### src/rtl/fb_write_scheduler_pkg.sv
// rtl/fb_write_scheduler_pkg.sv - shared framebuffer geometry, pixel write record and scheduler states
package fb_pkg;
   localparam int FB_W    = 64;
   localparam int FB_H    = 64;
   localparam int COORD_W = 6;
   localparam int COLOR_W = 12;
   localparam int CNT_W   = 2 * COORD_W;

   typedef struct packed {
      logic [COORD_W-1:0] x;
      logic [COORD_W-1:0] y;
      logic [COLOR_W-1:0] color;
   } pixel_write_t;

   typedef enum logic {
      ARB   = 1'b0,
      CLEAR = 1'b1
   } sched_state_t;
endpackage

### src/rtl/fb_write_scheduler_if.sv
// rtl/fb_write_scheduler_if.sv - requester, clear-control and framebuffer write bundle
interface fb_write_scheduler_if #(
   parameter int NUM_REQ = 3
);
   import fb_pkg::*;

   localparam int ID_W = $clog2(NUM_REQ);

   logic [NUM_REQ-1:0]              req_valid;
   logic [NUM_REQ-1:0]              req_ready;
   logic [NUM_REQ-1:0][COORD_W-1:0] req_x;
   logic [NUM_REQ-1:0][COORD_W-1:0] req_y;
   logic [NUM_REQ-1:0][COLOR_W-1:0] req_color;
   logic                            clear_start;
   logic                            clear_busy;
   logic                            clear_done;
   logic                            write_en;
   logic [COORD_W-1:0]              write_x;
   logic [COORD_W-1:0]              write_y;
   logic [COLOR_W-1:0]              pixel_color;
   logic [ID_W-1:0]                 grant_id;

   modport master (
      output req_valid, req_x, req_y, req_color, clear_start,
      input  req_ready, clear_busy, clear_done, write_en, write_x, write_y, pixel_color, grant_id
   );

   modport slave (
      input  req_valid, req_x, req_y, req_color, clear_start,
      output req_ready, clear_busy, clear_done, write_en, write_x, write_y, pixel_color, grant_id
   );
endinterface

### src/rtl/fb_write_scheduler_rr_arbiter.sv
// rtl/fb_write_scheduler_rr_arbiter.sv - combinational round-robin pick starting after the last winner
module rr_arbiter #(
   parameter int N    = 3,
   parameter int ID_W = $clog2(N)
) (
   input  logic            en,
   input  logic [N-1:0]    req,
   input  logic [ID_W-1:0] last,
   output logic [N-1:0]    gnt,
   output logic [ID_W-1:0] gnt_id,
   output logic            gnt_valid
);
   logic [ID_W-1:0] idx;

   always_comb begin
      gnt       = '0;
      gnt_id    = '0;
      gnt_valid = 1'b0;
      idx       = '0;
      for (int i = 1; i <= N; i++) begin
         idx = ID_W'((int'(last) + i) % N);
         if (en && !gnt_valid && req[idx]) begin
            gnt[idx]  = 1'b1;
            gnt_id    = idx;
            gnt_valid = 1'b1;
         end
      end
   end
endmodule

### src/rtl/fb_write_scheduler.sv
// rtl/fb_write_scheduler.sv - round-robin framebuffer write port sharing with a full-raster clear sequencer
module fb_write_scheduler
   import fb_pkg::*;
#(
   parameter int                 NUM_REQ     = 3,
   parameter logic [COLOR_W-1:0] CLEAR_COLOR = 12'h000
) (
   input logic                 clk,
   input logic                 rst_n,
   fb_write_scheduler_if.slave bus
);
   localparam int              ID_W     = $clog2(NUM_REQ);
   localparam logic [CNT_W-1:0] CNT_LAST = CNT_W'(FB_W * FB_H - 1);

   sched_state_t       state, state_nxt;
   logic [CNT_W-1:0]   cnt;
   logic [ID_W-1:0]    last;
   logic [ID_W-1:0]    gnt_id;
   logic [ID_W-1:0]    gid_q;
   logic [NUM_REQ-1:0] gnt;
   logic               gnt_valid;
   logic               arb_en;
   logic               wr_en_q;
   logic               done_q;
   pixel_write_t       wr_q;

   // ready is gated by reset so nothing is accepted while the port is held in reset
   assign arb_en = rst_n && (state == ARB) && !bus.clear_start;

   rr_arbiter #(
      .N    (NUM_REQ),
      .ID_W (ID_W)
   ) u_arb (
      .en        (arb_en),
      .req       (bus.req_valid),
      .last      (last),
      .gnt       (gnt),
      .gnt_id    (gnt_id),
      .gnt_valid (gnt_valid)
   );

   always_comb begin
      state_nxt = state;
      case (state)
         ARB:     if (bus.clear_start) state_nxt = CLEAR;
         CLEAR:   if (cnt == CNT_LAST) state_nxt = ARB;
         default: state_nxt = ARB;
      endcase
   end

   always_ff @(posedge clk or negedge rst_n) begin
      if (!rst_n) state <= ARB;
      else        state <= state_nxt;
   end

   always_ff @(posedge clk or negedge rst_n) begin
      if (!rst_n) begin
         cnt     <= '0;
         last    <= ID_W'(NUM_REQ - 1);
         wr_en_q <= 1'b0;
         wr_q    <= '0;
         gid_q   <= '0;
         done_q  <= 1'b0;
      end else if (state == CLEAR) begin
         wr_en_q <= 1'b1;
         wr_q    <= '{x: cnt[COORD_W-1:0], y: cnt[CNT_W-1:COORD_W], color: CLEAR_COLOR};
         gid_q   <= '0;
         cnt     <= cnt + 1'b1;
         done_q  <= (cnt == CNT_LAST);
      end else begin
         done_q <= 1'b0;
         if (bus.clear_start) begin
            cnt     <= '0;
            wr_en_q <= 1'b0;
         end else if (gnt_valid) begin
            last    <= gnt_id;
            wr_en_q <= 1'b1;
            wr_q    <= '{x: bus.req_x[gnt_id], y: bus.req_y[gnt_id], color: bus.req_color[gnt_id]};
            gid_q   <= gnt_id;
         end else begin
            wr_en_q <= 1'b0;
         end
      end
   end

   assign bus.req_ready   = gnt;
   assign bus.write_en    = wr_en_q;
   assign bus.write_x     = wr_q.x;
   assign bus.write_y     = wr_q.y;
   assign bus.pixel_color = wr_q.color;
   assign bus.grant_id    = gid_q;
   assign bus.clear_done  = done_q;
   // busy also covers the cycle showing the final clear write, which is already back in ARB
   assign bus.clear_busy  = (state == CLEAR) || done_q;
endmodule

### src/flat_wrapper.sv
// flat-port wrapper written by rule: the top's interface ports become plain ports
module fb_write_scheduler_flat import fb_pkg::*;
#(
   parameter int                 NUM_REQ     = 3,
   parameter logic [COLOR_W-1:0] CLEAR_COLOR = 12'h000
)
  (clk, rst_n, bus_req_valid, bus_req_x, bus_req_y, bus_req_color, bus_clear_start, bus_req_ready, bus_clear_busy, bus_clear_done, bus_write_en, bus_write_x, bus_write_y, bus_pixel_color, bus_grant_id);
  fb_write_scheduler_if #(.NUM_REQ(NUM_REQ)) bus_i ();
  input logic clk;
  input logic rst_n;
  input wire logic [$bits(bus_i.req_valid)-1:0] bus_req_valid;
  input wire logic [$bits(bus_i.req_x)-1:0] bus_req_x;
  input wire logic [$bits(bus_i.req_y)-1:0] bus_req_y;
  input wire logic [$bits(bus_i.req_color)-1:0] bus_req_color;
  input wire logic [$bits(bus_i.clear_start)-1:0] bus_clear_start;
  output wire logic [$bits(bus_i.req_ready)-1:0] bus_req_ready;
  output wire logic [$bits(bus_i.clear_busy)-1:0] bus_clear_busy;
  output wire logic [$bits(bus_i.clear_done)-1:0] bus_clear_done;
  output wire logic [$bits(bus_i.write_en)-1:0] bus_write_en;
  output wire logic [$bits(bus_i.write_x)-1:0] bus_write_x;
  output wire logic [$bits(bus_i.write_y)-1:0] bus_write_y;
  output wire logic [$bits(bus_i.pixel_color)-1:0] bus_pixel_color;
  output wire logic [$bits(bus_i.grant_id)-1:0] bus_grant_id;
  assign bus_i.req_valid = bus_req_valid;
  assign bus_i.req_x = bus_req_x;
  assign bus_i.req_y = bus_req_y;
  assign bus_i.req_color = bus_req_color;
  assign bus_i.clear_start = bus_clear_start;
  assign bus_req_ready = bus_i.req_ready;
  assign bus_clear_busy = bus_i.clear_busy;
  assign bus_clear_done = bus_i.clear_done;
  assign bus_write_en = bus_i.write_en;
  assign bus_write_x = bus_i.write_x;
  assign bus_write_y = bus_i.write_y;
  assign bus_pixel_color = bus_i.pixel_color;
  assign bus_grant_id = bus_i.grant_id;
  fb_write_scheduler #(.NUM_REQ(NUM_REQ), .CLEAR_COLOR(CLEAR_COLOR)) u_core (.clk(clk), .rst_n(rst_n), .bus(bus_i));
endmodule
### config.mk
export PLATFORM = asap7
export DESIGN_NAME = fb_write_scheduler_flat
export DESIGN_NICKNAME = d
export VERILOG_FILES = /design/src/rtl/fb_write_scheduler_pkg.sv /design/src/rtl/fb_write_scheduler_if.sv /design/src/rtl/fb_write_scheduler_rr_arbiter.sv /design/src/rtl/fb_write_scheduler.sv /design/src/flat_wrapper.sv
export SDC_FILE = /design/constraint.sdc
export NUM_CORES = 1
export LEC_CHECK = 0
export BUFFER_PORTS_ARGS = -buffer_cell BUFx4_ASAP7_75t_R
export CAP_MARGIN = 0
export CORE_MARGIN = 1
export CORE_UTILIZATION = 42
export CORNER = WC
export DETAILED_ROUTE_END_ITERATION = 6
export HOLD_SLACK_MARGIN = 3.0
export PLACE_DENSITY = 0.66
export SYNTH_ARGS = -nofsm -noshare
export SYNTH_HDL_FRONTEND = slang
export SYNTH_SLANG_ARGS = --single-unit
### constraint.sdc
# times in ps, capacitances in fF
create_clock -name clk -period 1360 [get_ports clk]
set_clock_uncertainty 5 [all_clocks]
set_input_delay 272 -clock clk [delete_from_list [all_inputs] [get_ports clk]]
set_output_delay 272 -clock clk [all_outputs]
set_load 1 [all_outputs]
* Yosys cells after proc, flatten, opt, wreduce, memory -nomap -nowiden *
Cells that the tools add are included.

word-level totals
  output and inout bits = 32
  logic and storage cells = 89
  bits of input ports = 78
  flip-flop bits (word level) = 43

operators by class
  div/mod/pow operators = 3
  $add $sub $neg = 4
  order comparisons = 7
  eq/ne operators = 2
  mux-type cells = 42
  bitwise logic cells = 4
  reduce and logical (&&, ||, !) cells = 18

operator list
  kind                     count
  $mod A32 B3 Y32 const B  3
  $mux W24                 3
  $mux W12                 3
  $bmux W12 S2             1
  $bmux W6 S2              2
  $mux W1                  15
  $add A12 B1 Y12 const B  1
  $eq A12 B12 Y1 const B   1
  $lt A2 B3 Y1 const B     4
  $mux W2                  6
  $mux W6                  2
  $logic_and A1 B1 Y1      10
  $mux W3                  3
  $add A2 B2 Y3 const B    2
  $bmux W1 S2              3
  $demux W1 S2             3
  $ge A2 B1 Y1 const B     3
  $or A3 B3 Y3             2
  $reduce_bool A2 Y1       2
  $add A2 B1 Y3 const B    1
  $logic_not A1 Y1         3
  $reduce_and A3 Y1        1
  $ne A2 B1 Y1 const B     1
  $not A1 Y1               2
  other kinds (3)          3

* Depth between registers and ports, before layout *
Gate-level depths: netlist of the first run.

  word-level depth = 19
  mapped depth = 8
  gate-level depth less buffers = 5

* Modules after synthesis *
From an unflattened synthesis of the first run, not the netlist that was laid out.

second synthesis, totals
  cells, all modules = 294
  area, all modules = 39.483 um^2

modules (own cells, without submodules)
  module              area an instance (um^2)  sequential area each (um^2)  cells an instance  instances
  fb_write_scheduler  37.748                   16.300                       275                1
  rr_arbiter          1.735                    0.000                        19                 1

* Worst setup path after synthesis of the first run *
OpenSTA, ideal clock, no wires.

  path kind = input to output
  start point = input port bus_req_valid[0]
  end point = output port bus_req_ready[1]
  stages on the path = 6
  data required time = 1083.0 ps
  setup slack = 570.3 ps
  arrival = 512.7 ps
  path buffers = 2
  cell sequence = BUFx6f > NAND2x1 > NOR2x1 > OR4x2 > BUFx6f > INVx2

between the ends
  word-level cells in the longest chain between the ends = 12
  elaborated cells on any way between the ends = 20
  those cells by class = mux: 11; bitwise: 2; reduce/logical: 7

RTL lines
  what                               RTL line                             text
  from (decl)                        flat_wrapper.sv:11                   input wire logic [$bits(bus_i.req_valid)-1:0] bus_req_valid;
  $bmux W1 S2                        fb_write_scheduler_rr_arbiter.sv:22  if (en && !gnt_valid && req[idx]) begin
  $mux W1 (implied by the code)      fb_write_scheduler_rr_arbiter.sv:22
  $logic_and A1 B1 Y1                fb_write_scheduler_rr_arbiter.sv:22
  $mux W1                            fb_write_scheduler_rr_arbiter.sv:22
  $logic_not A1 Y1                   fb_write_scheduler_rr_arbiter.sv:22
  $logic_and A1 B1 Y1 (2 in series)  fb_write_scheduler_rr_arbiter.sv:22
  $mux W1                            fb_write_scheduler_rr_arbiter.sv:22
  $logic_not A1 Y1                   fb_write_scheduler_rr_arbiter.sv:22
  $logic_and A1 B1 Y1 (2 in series)  fb_write_scheduler_rr_arbiter.sv:22
  $mux W3 *                          fb_write_scheduler_rr_arbiter.sv:22
  to (decl)                          flat_wrapper.sv:16                   output wire logic [$bits(bus_i.req_ready)-1:0] bus_req_ready;

Mark *: on every way between the ends. The rest lies on a longest branch, timed or not. The select of a mux whose other input is x is not followed.

* Final worst setup path of the first run *
  start point = input port rst_n
  end point = output port bus_req_ready[2]

between the ends
  word-level cells in the longest chain between the ends = 12
  elaborated cells on any way between the ends = 16
  those cells by class = mux: 5; bitwise: 2; reduce/logical: 9

RTL lines
  what                                 RTL line                             text
  from (decl)                          flat_wrapper.sv:10                   input logic rst_n;
  $logic_and A1 B1 Y1 * (2 in series)  fb_write_scheduler.sv:28             assign arb_en = rst_n && (state == ARB) && !bus.clear_start;
  $logic_and A1 B1 Y1                  fb_write_scheduler_rr_arbiter.sv:22
  $mux W1                              fb_write_scheduler_rr_arbiter.sv:22
  $logic_not A1 Y1                     fb_write_scheduler_rr_arbiter.sv:22
  $logic_and A1 B1 Y1 (2 in series)    fb_write_scheduler_rr_arbiter.sv:22
  $mux W1                              fb_write_scheduler_rr_arbiter.sv:22
  $logic_not A1 Y1                     fb_write_scheduler_rr_arbiter.sv:22
  $logic_and A1 B1 Y1 (2 in series)    fb_write_scheduler_rr_arbiter.sv:22
  $mux W3 *                            fb_write_scheduler_rr_arbiter.sv:22

Mark *: on every way between the ends. The rest lies on a longest branch, timed or not.

==> reports/metrics.csv, run 1 <==
metric;value;unit
intPower;0.0295;mW
dp_worst_setup_slack;325;ps
min_path_type;flip-flop to flip-flop;
fin_crit_sh;77.5;%
m2Wirelength;376;um
viasPerCell;7.19;
die_area;149;um2
chipHeight;12.2;um
async_reset_ff_share;100;%
placed_area;55.8;um2
setup_violations;0;
clock_sinks;43;
synth_top_cell_area_share;37.2;%
cts_setup_buffers;0;
numCtsBuffers;5;
power_frac_comb;20.4;%
core_area;101;um2
max_freq;949;MHz
min_to;u_core.cnt[6];
required;1083;ps
worstReg2RegStart;u_core.state;
final_cell_area;56.6;um2
die_w;12.2;um
ys_ff_latch;43;
grt_pass1_wl;1790;um
finalMaxSlewViolations;0;
grt_usage;9.37;%
clk_transition_reported_paths;64;ps
tritoncts;built;
grt_max_degree;49;
yosys_warnings;1;
start_util;43.2;%
rows;37;
place_congestion;0.555;
nFillCells;571;
grt.overflow.total;0;
cellLeakagePower;713;nW
avgSynthCellArea;0.138;um2
synth_ff_type;DFFASRHQNx1;
area_growth;29.0;%
cts_root_buf;BUFx2;
via_count;3718;
routed_wl;1140;um
yosysTopAreaCell;DFFASRHQNx1;
rsz0062_at_grt;no;
ys_seq_area_share;37.2;%
min_from;u_core.cnt[6];
drt_iter0_markers;116;
pin_count;110;
insertion_delay;87;ps
antenna_cells;0;
startpoint_type;input port;
power.share.switching;30.4;%
wl_m4;157;um
antenna_left;0;
ys_types;37;
rr_endpoint;u_core.bus.pixel_color[4];
slew_headroom;19.9;%
route.m3.wl;550;um
finalHoldViolations;0;
whs_path_depth;1;
cts.path.max_buffers;2;
drc;0;
maxCapViolations;0;
ctsResizeCount;0;
port_buffers;109;
drive_above_1_share;42.2;%
fin_tns_setup;0;ps
netlist_area;43.8;um2
status;complete, no violations;
h-tree-depth;2;
holdBufCountCts;0;
avgRoutedWirePerCell;2.20;um
ir_worst_vdd;0.411;mV
p_seq_share;42.4;%
dp_hpwl;851;um
grt_pass1_vias;3590;
yosys-top-cells-area;DFFASRHQNx1 37%, AO21x1 6.4%, AO221x2 4.8%;
pwr-share-clk;37.2;%
synthCells;318;
critPathKind;input port to output port;
cp_data_arrival_time;777;ps
worstPathMaxFanout;48;
p_per_area;767;nW/um2
switching_power;0.0132;mW
period_needed;1054;ps
fin_ws;306;ps
post-route-util;55.8;%
reg2reg_slack;653;ps
worst_pin_slew;256;ps
drt_first_pass_iters;5;
layout.nets;520;
critPathCaptureType;output port;
rr_worst_depth;6;
## logic make-up (layout without fill, tap and decap cells)
logic type	count (synthesis)	after routing	synth area share, %
AO/OA/AOI/OAI	116	116	33.1
other	1	43	0.0998
flip-flops	43	43	37.2
buffers and inverters	80	163	11.9
AND/OR/NAND/NOR	78	78	17.7
## synth_stat cells (5+ instances only)
library cell / number
DFFASRHQNx1: 43
INVx1: 43
AO21x1: 32
BUFx2: 21
OA21x2: 20
AND4x1: 17
AO221x2: 13
NAND2x1: 12
AND3x1: 9
AO32x1: 9
OR3x1: 9
AO31x2: 8
OAI21x1: 8
BUFx3: 7
BUFx6f: 7
AO22x1: 6
NOR2x1: 6
AO221x1: 5
AO222x2: 5
OR5x1: 5
## routing by layer
layer	vias up	GRT usage (%)	share of wire [%]
M6	0	0	0
M2	1989	19.5	33
M7	-	0	0
M5	0	2.82	4.5
M1	1377	-	-
M4	54	4.65	14
M3	298	19.0	48
## worst max-delay path: stages
cell	delay [ps]
BUFx4	82
AND5x2	124
NAND2x1	152
INVx1	62
BUFx4	61
## through the flow
stage	hold slack [ps]	power, mW	instances
floorplan	86.5	0.0222	360
global placement	93.1	0.0278	509
detailed placement	96.0	0.0278	509
CTS	94.8	0.0436	517
global route	99.3	0.0449	517
finish	96.3	0.0434	517
## state kept, by name, indices dropped and copies added (netlist names)
name / count
u_core.state: 1
u_core.bus.write_en: 1
u_core.bus.grant_id: 2
u_core.cnt: 12
u_core.bus.clear_done: 1
u_core.bus.write_y: 6
u_core.bus.pixel_color: 12
u_core.last: 2
u_core.bus.write_x: 6
## cell type report
| type | instances | area (um2) | area share [%] |
|---|---|---|---|
| multi-input combinational | 194 | 22.3 | 39.4 |
| sequential | 43 | 16.3 | 28.8 |
| timing repair buffer | 111 | 11.3 | 19.9 |
| tap | 74 | 2.16 | 3.81 |
| inverter | 44 | 1.95 | 3.45 |
| tie | 43 | 1.88 | 3.32 |
| clock buffer | 7 | 0.642 | 1.13 |
| clock inverter | 1 | 0.0875 | 0.155 |
## cell usage in the layout (no fill, tap or decap), types with 2 or more instances in the layout
cell / synthesis / routed
AO21x1: 32 / 32
INVx1: 43 / 42
NAND2x1: 12 / 12
OR5x1: 5 / 5
AO32x1: 9 / 9
AND3x1: 9 / 9
TIEHIx1: 1 / 43
AND4x2: 2 / 2
AO31x2: 8 / 8
AO22x1: 6 / 6
AO221x2: 13 / 13
OR3x1: 9 / 9
OA33x2: 4 / 4
BUFx2: 21 / 8
AND2x2: 4 / 4
OA21x2: 20 / 20
AOI21x1: 3 / 3
INVx2: 1 / 2
OAI22x1: 2 / 2
OAI21x1: 8 / 8
BUFx4: 0 / 109
NOR2x1: 6 / 6
AO221x1: 5 / 5
OR4x1: 3 / 3
DFFASRHQNx1: 43 / 43
AND4x1: 17 / 17
OR2x4: 2 / 2
AO222x2: 5 / 5
OR2x2: 4 / 4
## power groups by stage
stage	Clock, mW	Sequential [mW]	Combinational [mW]
5_1_grt	0.0172	0.0184	0.00927
3_3_place_gp	0	0.0190	0.00882
6_report	0.0161	0.0184	0.00884
2_1_floorplan	0	0.0190	0.00318
3_5_place_dp	0	0.0190	0.00882
4_1_cts	0.0164	0.0184	0.00884
## worst max path at each step
stage,slack [ps],cells past startpoint,to,start
after global placement,329,5,bus_req_ready[2],rst_n
after detailed placement,325,5,bus_req_ready[2],rst_n
after CTS,324,5,bus_req_ready[2],rst_n
after floorplan,570,6,bus_req_ready[1],bus_req_valid[0]
after global routing,286,5,bus_req_ready[2],rst_n
final,306,5,bus_req_ready[2],rst_n
No activity file was read; power rests on OpenSTA's default activity.
==> run 2, diff against run 1 <==
clock period = 1015 ps   (was 1360 ps; I/O delays follow)
==> run 2 against run 1 <==
Net effect: die area is the same; utilization decreased by 0.072 points; total power increased by 23%; sequential power grew 34%; sequential share of layout area about the same; via count shrank 1.2%; cell area down 0.13%; clock power up 5%; register-to-register slack got worse by 240 ps; worst setup slack got worse by 150 ps; first-iteration DRC count fell by 10%; count of clock-buffer cells in the layout is 1 lower; critical endpoint unchanged.
==> reports/metrics.csv, run 2 (same netlist as run 1, synthesis figures left out) <==
metric;value;unit;change
status;complete, no violations;;
grt_pass1_vias;3474;;-3.2%
cellLeakagePower;712;nW;-0.23%
switching_power;0.0166;mW;+26%
via_count;3673;;-1.2%
intPower;0.0359;mW;+22%
final_common_cell;BUFx4;;
pwr-share-clk;31.8;%;-5.4 points
drt_iter0_markers;104;;-10%
power_frac_comb;22.0;%;+1.6 points
crit_slowest_cell;AND5x2;;
h-tree-depth;2;;unchanged
die_area;149;um2;unchanged
startpoint_type;flip-flop;;
grt_max_degree;36;;-27%
clk_transition_reported_paths;60;ps;-4 ps
routed_wl;1150;um;+1.2%
fin_crit_sh;84.4;%;
post-route-util;55.7;%;-0.072 points
grt.overflow.total;0;;unchanged
holdWs;93.5;ps;-2.85 ps
core_area;101;um2;unchanged
rows;37;;unchanged
layout.nets;523;;+0.58%
fin_tns_setup;0;ps;unchanged
start_util;43.2;%;unchanged
die_w;12.2;um;unchanged
tritoncts;built;;
drive_above_1_share;42.3;%;+0.13 points
grt_pass1_wl;1780;um;-0.28%
worstPathMaxFanout;29;;-40%
numCtsBuffers;5;;unchanged
pin_count;110;;unchanged
cp_data_arrival_time;649;ps;-129 ps
slew_headroom;20.6;%;+0.63 points
cts_setup_buffers;0;;unchanged
viasPerCell;7.09;;-1.4%
power.share.switching;31.2;%;+0.82 points
port_buffers;109;;unchanged
required;807;ps;-276 ps
finalMaxSlewViolations;0;;unchanged
worst_pin_slew;254;ps;-2.01 ps
antenna_left;0;;unchanged
chipHeight;12.2;um;unchanged
insertion_delay;85;ps;-2 ps
antenna_cells;0;;unchanged
ctsResizeCount;0;;unchanged
period_needed;857;ps;
clock_sinks;43;;unchanged
final_cell_mix;109 x BUFx4, 43 x DFFASRHQNx1, 43 x TIEHIx1;;
area_growth;28.9;%;
dp_hpwl;848;um;-0.35%
crit_chain;BUFx2 -> AND5x2 -> NAND2x1 -> BUFx2 -> INVx1 -> BUFx4;;
critPathCaptureType;output port;;
p_seq_share;46.3;%;+3.9 points
place_congestion;0.564;;+1.6%
max_stage_delay;147;ps;-5 ps
cts_root_buf;BUFx2;;
cts.path.max_buffers;2;;unchanged
ir_worst_vdd;0.496;mV;+21%
maxCapViolations;0;;unchanged
p_per_area;942;nW/um2;+23%
cpMostUsedCell;BUFx2;;
holdBufCountCts;0;;unchanged
finalHoldViolations;0;;unchanged
critPathKind;flip-flop to output port;;
min_path_type;flip-flop to flip-flop;;
max_freq;1170;MHz;
nFillCells;548;;-4.0%
drt_first_pass_iters;4;;-1
setup_violations;0;;unchanged
rsz0062_at_grt;no;;
avgRoutedWirePerCell;2.22;um;+1.0%
grt_usage;9.44;%;+0.069 points
drc;0;;unchanged
## run 2: changes by cell type in the layout (fill, tap and decap cells not counted)
cell | previous run | this run
BUFx2 | 8 | 11
INVx4 | 1 | 0
BUFx10 | 1 | 0
## run 2: per-stage QoR
stage | setup WS, ps | cell area [um2] | instances | power (mW)
floorplan | 363 | 45.7 | 360 | 0.0296
global placement | 204 | 56.1 | 512 | 0.0371
detailed placement | 199 | 56.1 | 512 | 0.0372
CTS | 169 | 56.5 | 518 | 0.0534
global route | 143 | 56.5 | 518 | 0.0552
finish | 158 | 56.5 | 518 | 0.0532
## run 2: worst paths after layout
check / from / end / slack, ps / cells past startpoint
max reg2reg: u_core.state / u_core.bus.write_y[0] / 414 / 6
min: u_core.cnt[6] / u_core.cnt[6] / 93 / 1
max: u_core.state / bus_req_ready[2] / 158 / 6
min reg2reg: u_core.cnt[6] / u_core.cnt[6] / 93 / 1
min in group asynchronous: rst_n / u_core.bus.clear_done / 104 / 1
max in group asynchronous: rst_n / u_core.bus.pixel_color[9] / 723 / 2
## run 2: cell type report
type                       instances  area [um2]  share of cell area (%)
clock buffer                       6       0.437                   0.774
inverter                          44        1.95                    3.46
multi-input combinational        194        22.3                    39.4
sequential                        43        16.3                    28.9
tap                               74        2.16                    3.82
tie                               43        1.88                    3.33
timing repair buffer             114        11.5                    20.3
## run 2: power groups by stage
stage          Clock, mW  Combinational (mW)  Sequential, mW
3_5_place_dp           0              0.0117          0.0255
2_1_floorplan          0             0.00411          0.0255
5_1_grt           0.0184              0.0122          0.0246
6_report          0.0169              0.0117          0.0246
3_3_place_gp           0              0.0116          0.0255
4_1_cts           0.0171              0.0117          0.0246
## run 2: worst max-delay path: cells and delay by family (launching register included)
kind,cells,cell delay [ps]
simple gates,2,175
flops,1,105
buf+inv,4,265
## run 2: metal layers
metal  wire, um  vias to the layer above  share of wire [%]  track usage [%]
M4          165                       55                 14             5.53
M1            -                     1381                  -                -
M5           52                        0                4.5             2.79
M3          547                      283                 48             18.6
M7            0                        -                  0                0
M6            0                        0                  0                0
M2          385                     1954                 33             19.4
==> run 3, diff against run 2 <==
clock period = 819 ps   (was 1015 ps; I/O delays follow)
==> run 3 against run 2 <==
Net effect: sequential power increased by 24%; final cell count increased by 0.58%; register-to-register slack got worse by 160 ps; count of clock-buffer cells in the layout increased by 2; sequential share of layout area decreased by 0.21 points; sequential cell count unchanged; non-clock buffer count increased by 1; global-route usage decreased by 0.35 points; critical path type unchanged; highest routed layer unchanged.
==> reports/metrics.csv, run 3 (same netlist as run 1, synthesis figures left out) <==
metric;value;unit;change
status;complete, no violations;;
setup_violations;0;;unchanged
final_cell_mix;109 x BUFx4, 43 x DFFASRHQNx1, 43 x TIEHIx1;;
place_congestion;0.571;;+1.3%
min_path_type;input port to asynchronous set/reset pin;;
cts_root_buf;BUFx2;;
critPathCaptureType;output port;;
drive_above_1_share;42.7;%;+0.39 points
rsz0062_at_grt;no;;
crit_slowest_cell;DFFASRHQNx1;;
via_count;3664;;-0.25%
drt_first_pass_iters;4;;unchanged
path_buf_inv;3;;-1
cellLeakagePower;720;nW;+1.2%
dp_cells;513;;+0.20%
grt.overflow.total;0;;unchanged
ir_worst_vdd;0.623;mV;+25%
worstPathMaxFanout;17;;-41%
grt_pass1_vias;3538;;+1.8%
core_area;101;um2;unchanged
cp_data_arrival_time;535;ps;-113 ps
critPathKind;flip-flop to output port;;
avgRoutedWirePerCell;2.16;um;-2.7%
instances_no_fill;521;;+0.58%
finalHoldViolations;0;;unchanged
h-tree-depth;2;;unchanged
finalMaxSlewViolations;0;;unchanged
clock_sinks;43;;unchanged
nFillCells;599;;+9.3%
grt_usage;9.09;%;-0.35 points
drt_iter0_markers;95;;-8.7%
viasPerCell;7.03;;-0.82%
dp_hpwl;828;um;-2.4%
worst_pin_slew;259;ps;+4.94 ps
rows;37;;unchanged
p_total;0.0722;mW;+36%
numCtsBuffers;5;;unchanged
maxCapViolations;0;;unchanged
ctsResizeCount;0;;unchanged
drc;0;;unchanged
multi_input_area;22.3;um2;unchanged
port_buffers;109;;unchanged
final_common_cell;BUFx4;;
dp_worst_setup_slack;120;ps;-79.2 ps
clk_transition_reported_paths;62;ps;+2 ps
tritoncts;built;;
layout.nets;524;;+0.19%
cts.path.max_buffers;2;;unchanged
area_growth;29.8;%;
p_per_area;1270;nW/um2;+35%
grt_max_degree;34;;-5.6%
cts_setup_buffers;0;;unchanged
crit_chain;INVx1 -> OA211x2 -> OR4x2 -> INVx2 -> BUFx4;;
max_freq;1420;MHz;
antenna_cells;0;;unchanged
startpoint_type;flip-flop;;
die_w;12.2;um;unchanged
required;650;ps;-157 ps
fin_ws;115;ps;-43.7 ps
antenna_left;0;;unchanged
insertion_delay;81;ps;-3 ps
routed_wl;1130;um;-2.1%
period_needed;704;ps;
max_stage_delay;124;ps;-23 ps
chipHeight;12.2;um;unchanged
regArea;16.3;um2;unchanged
start_util;43.2;%;unchanged
grt_pass1_wl;1730;um;-2.9%
slew_headroom;19.0;%;-1.5 points
holdBufCountCts;0;;unchanged
fin_crit_sh;86.0;%;
fin_tns_setup;0;ps;unchanged
die_area;149;um2;unchanged
holdWs;71.1;ps;-22.3 ps
cp_top_family;buffers and inverters;;
pin_count;110;;unchanged
[run 3: cell types whose count changed in the layout (fill, tap and decap cells not counted)]
cell / change
BUFx8: +2
BUFx2: +1
[run 3: layout make-up]
class	instances	share of cell area [%]
Tap cell	74	3.79
Inverter	44	3.43
Sequential cell	43	28.6
Timing Repair Buffer	115	20.3
Clock buffer	8	1.38
Multi-Input combinational cell	194	39.1
Tie cell	43	3.30
[run 3: power breakdown]
group / switching (mW) / leakage [nW] / internal, mW
sequential: 0.0000724 / 91.9 / 0.0303
combinational: 0.00535 / 616 / 0.00833
clock: 0.0152 / 12.3 / 0.0122
[run 3: stage by stage]
| stage | util (%) | instance area, um2 |
|---|---|---|
| after floorplan | - | 45.7 |
| after global placement | 55.3 | 56.1 |
| after detailed placement | 55.3 | 56.1 |
| after CTS | 56.1 | 56.9 |
| after global routing | 56.1 | 56.9 |
| final | 56.1 | 56.9 |
[run 3: path summary, 6_finish.rpt]
path	from	to	slack, ps	cells after the start
max in group asynchronous	rst_n	u_core.last[1]	521	2
max	u_core.last[0]	bus_req_ready[1]	115	5
min	rst_n	u_core.bus.write_y[5]	71	1
min in group clk	u_core.cnt[6]	u_core.cnt[6]	94	1
max reg2reg	u_core.state	u_core.bus.write_y[0]	253	5
min reg2reg	u_core.cnt[6]	u_core.cnt[6]	94	1
[run 3: per-layer routing]
layer	track usage (%)	routed length, um	vias to the layer above
M7	0	0	-
M6	0	0	0
M5	2.46	49	0
M4	4.81	153	59
M3	18.3	537	277
M2	19.0	386	1943
M1	-	-	1385
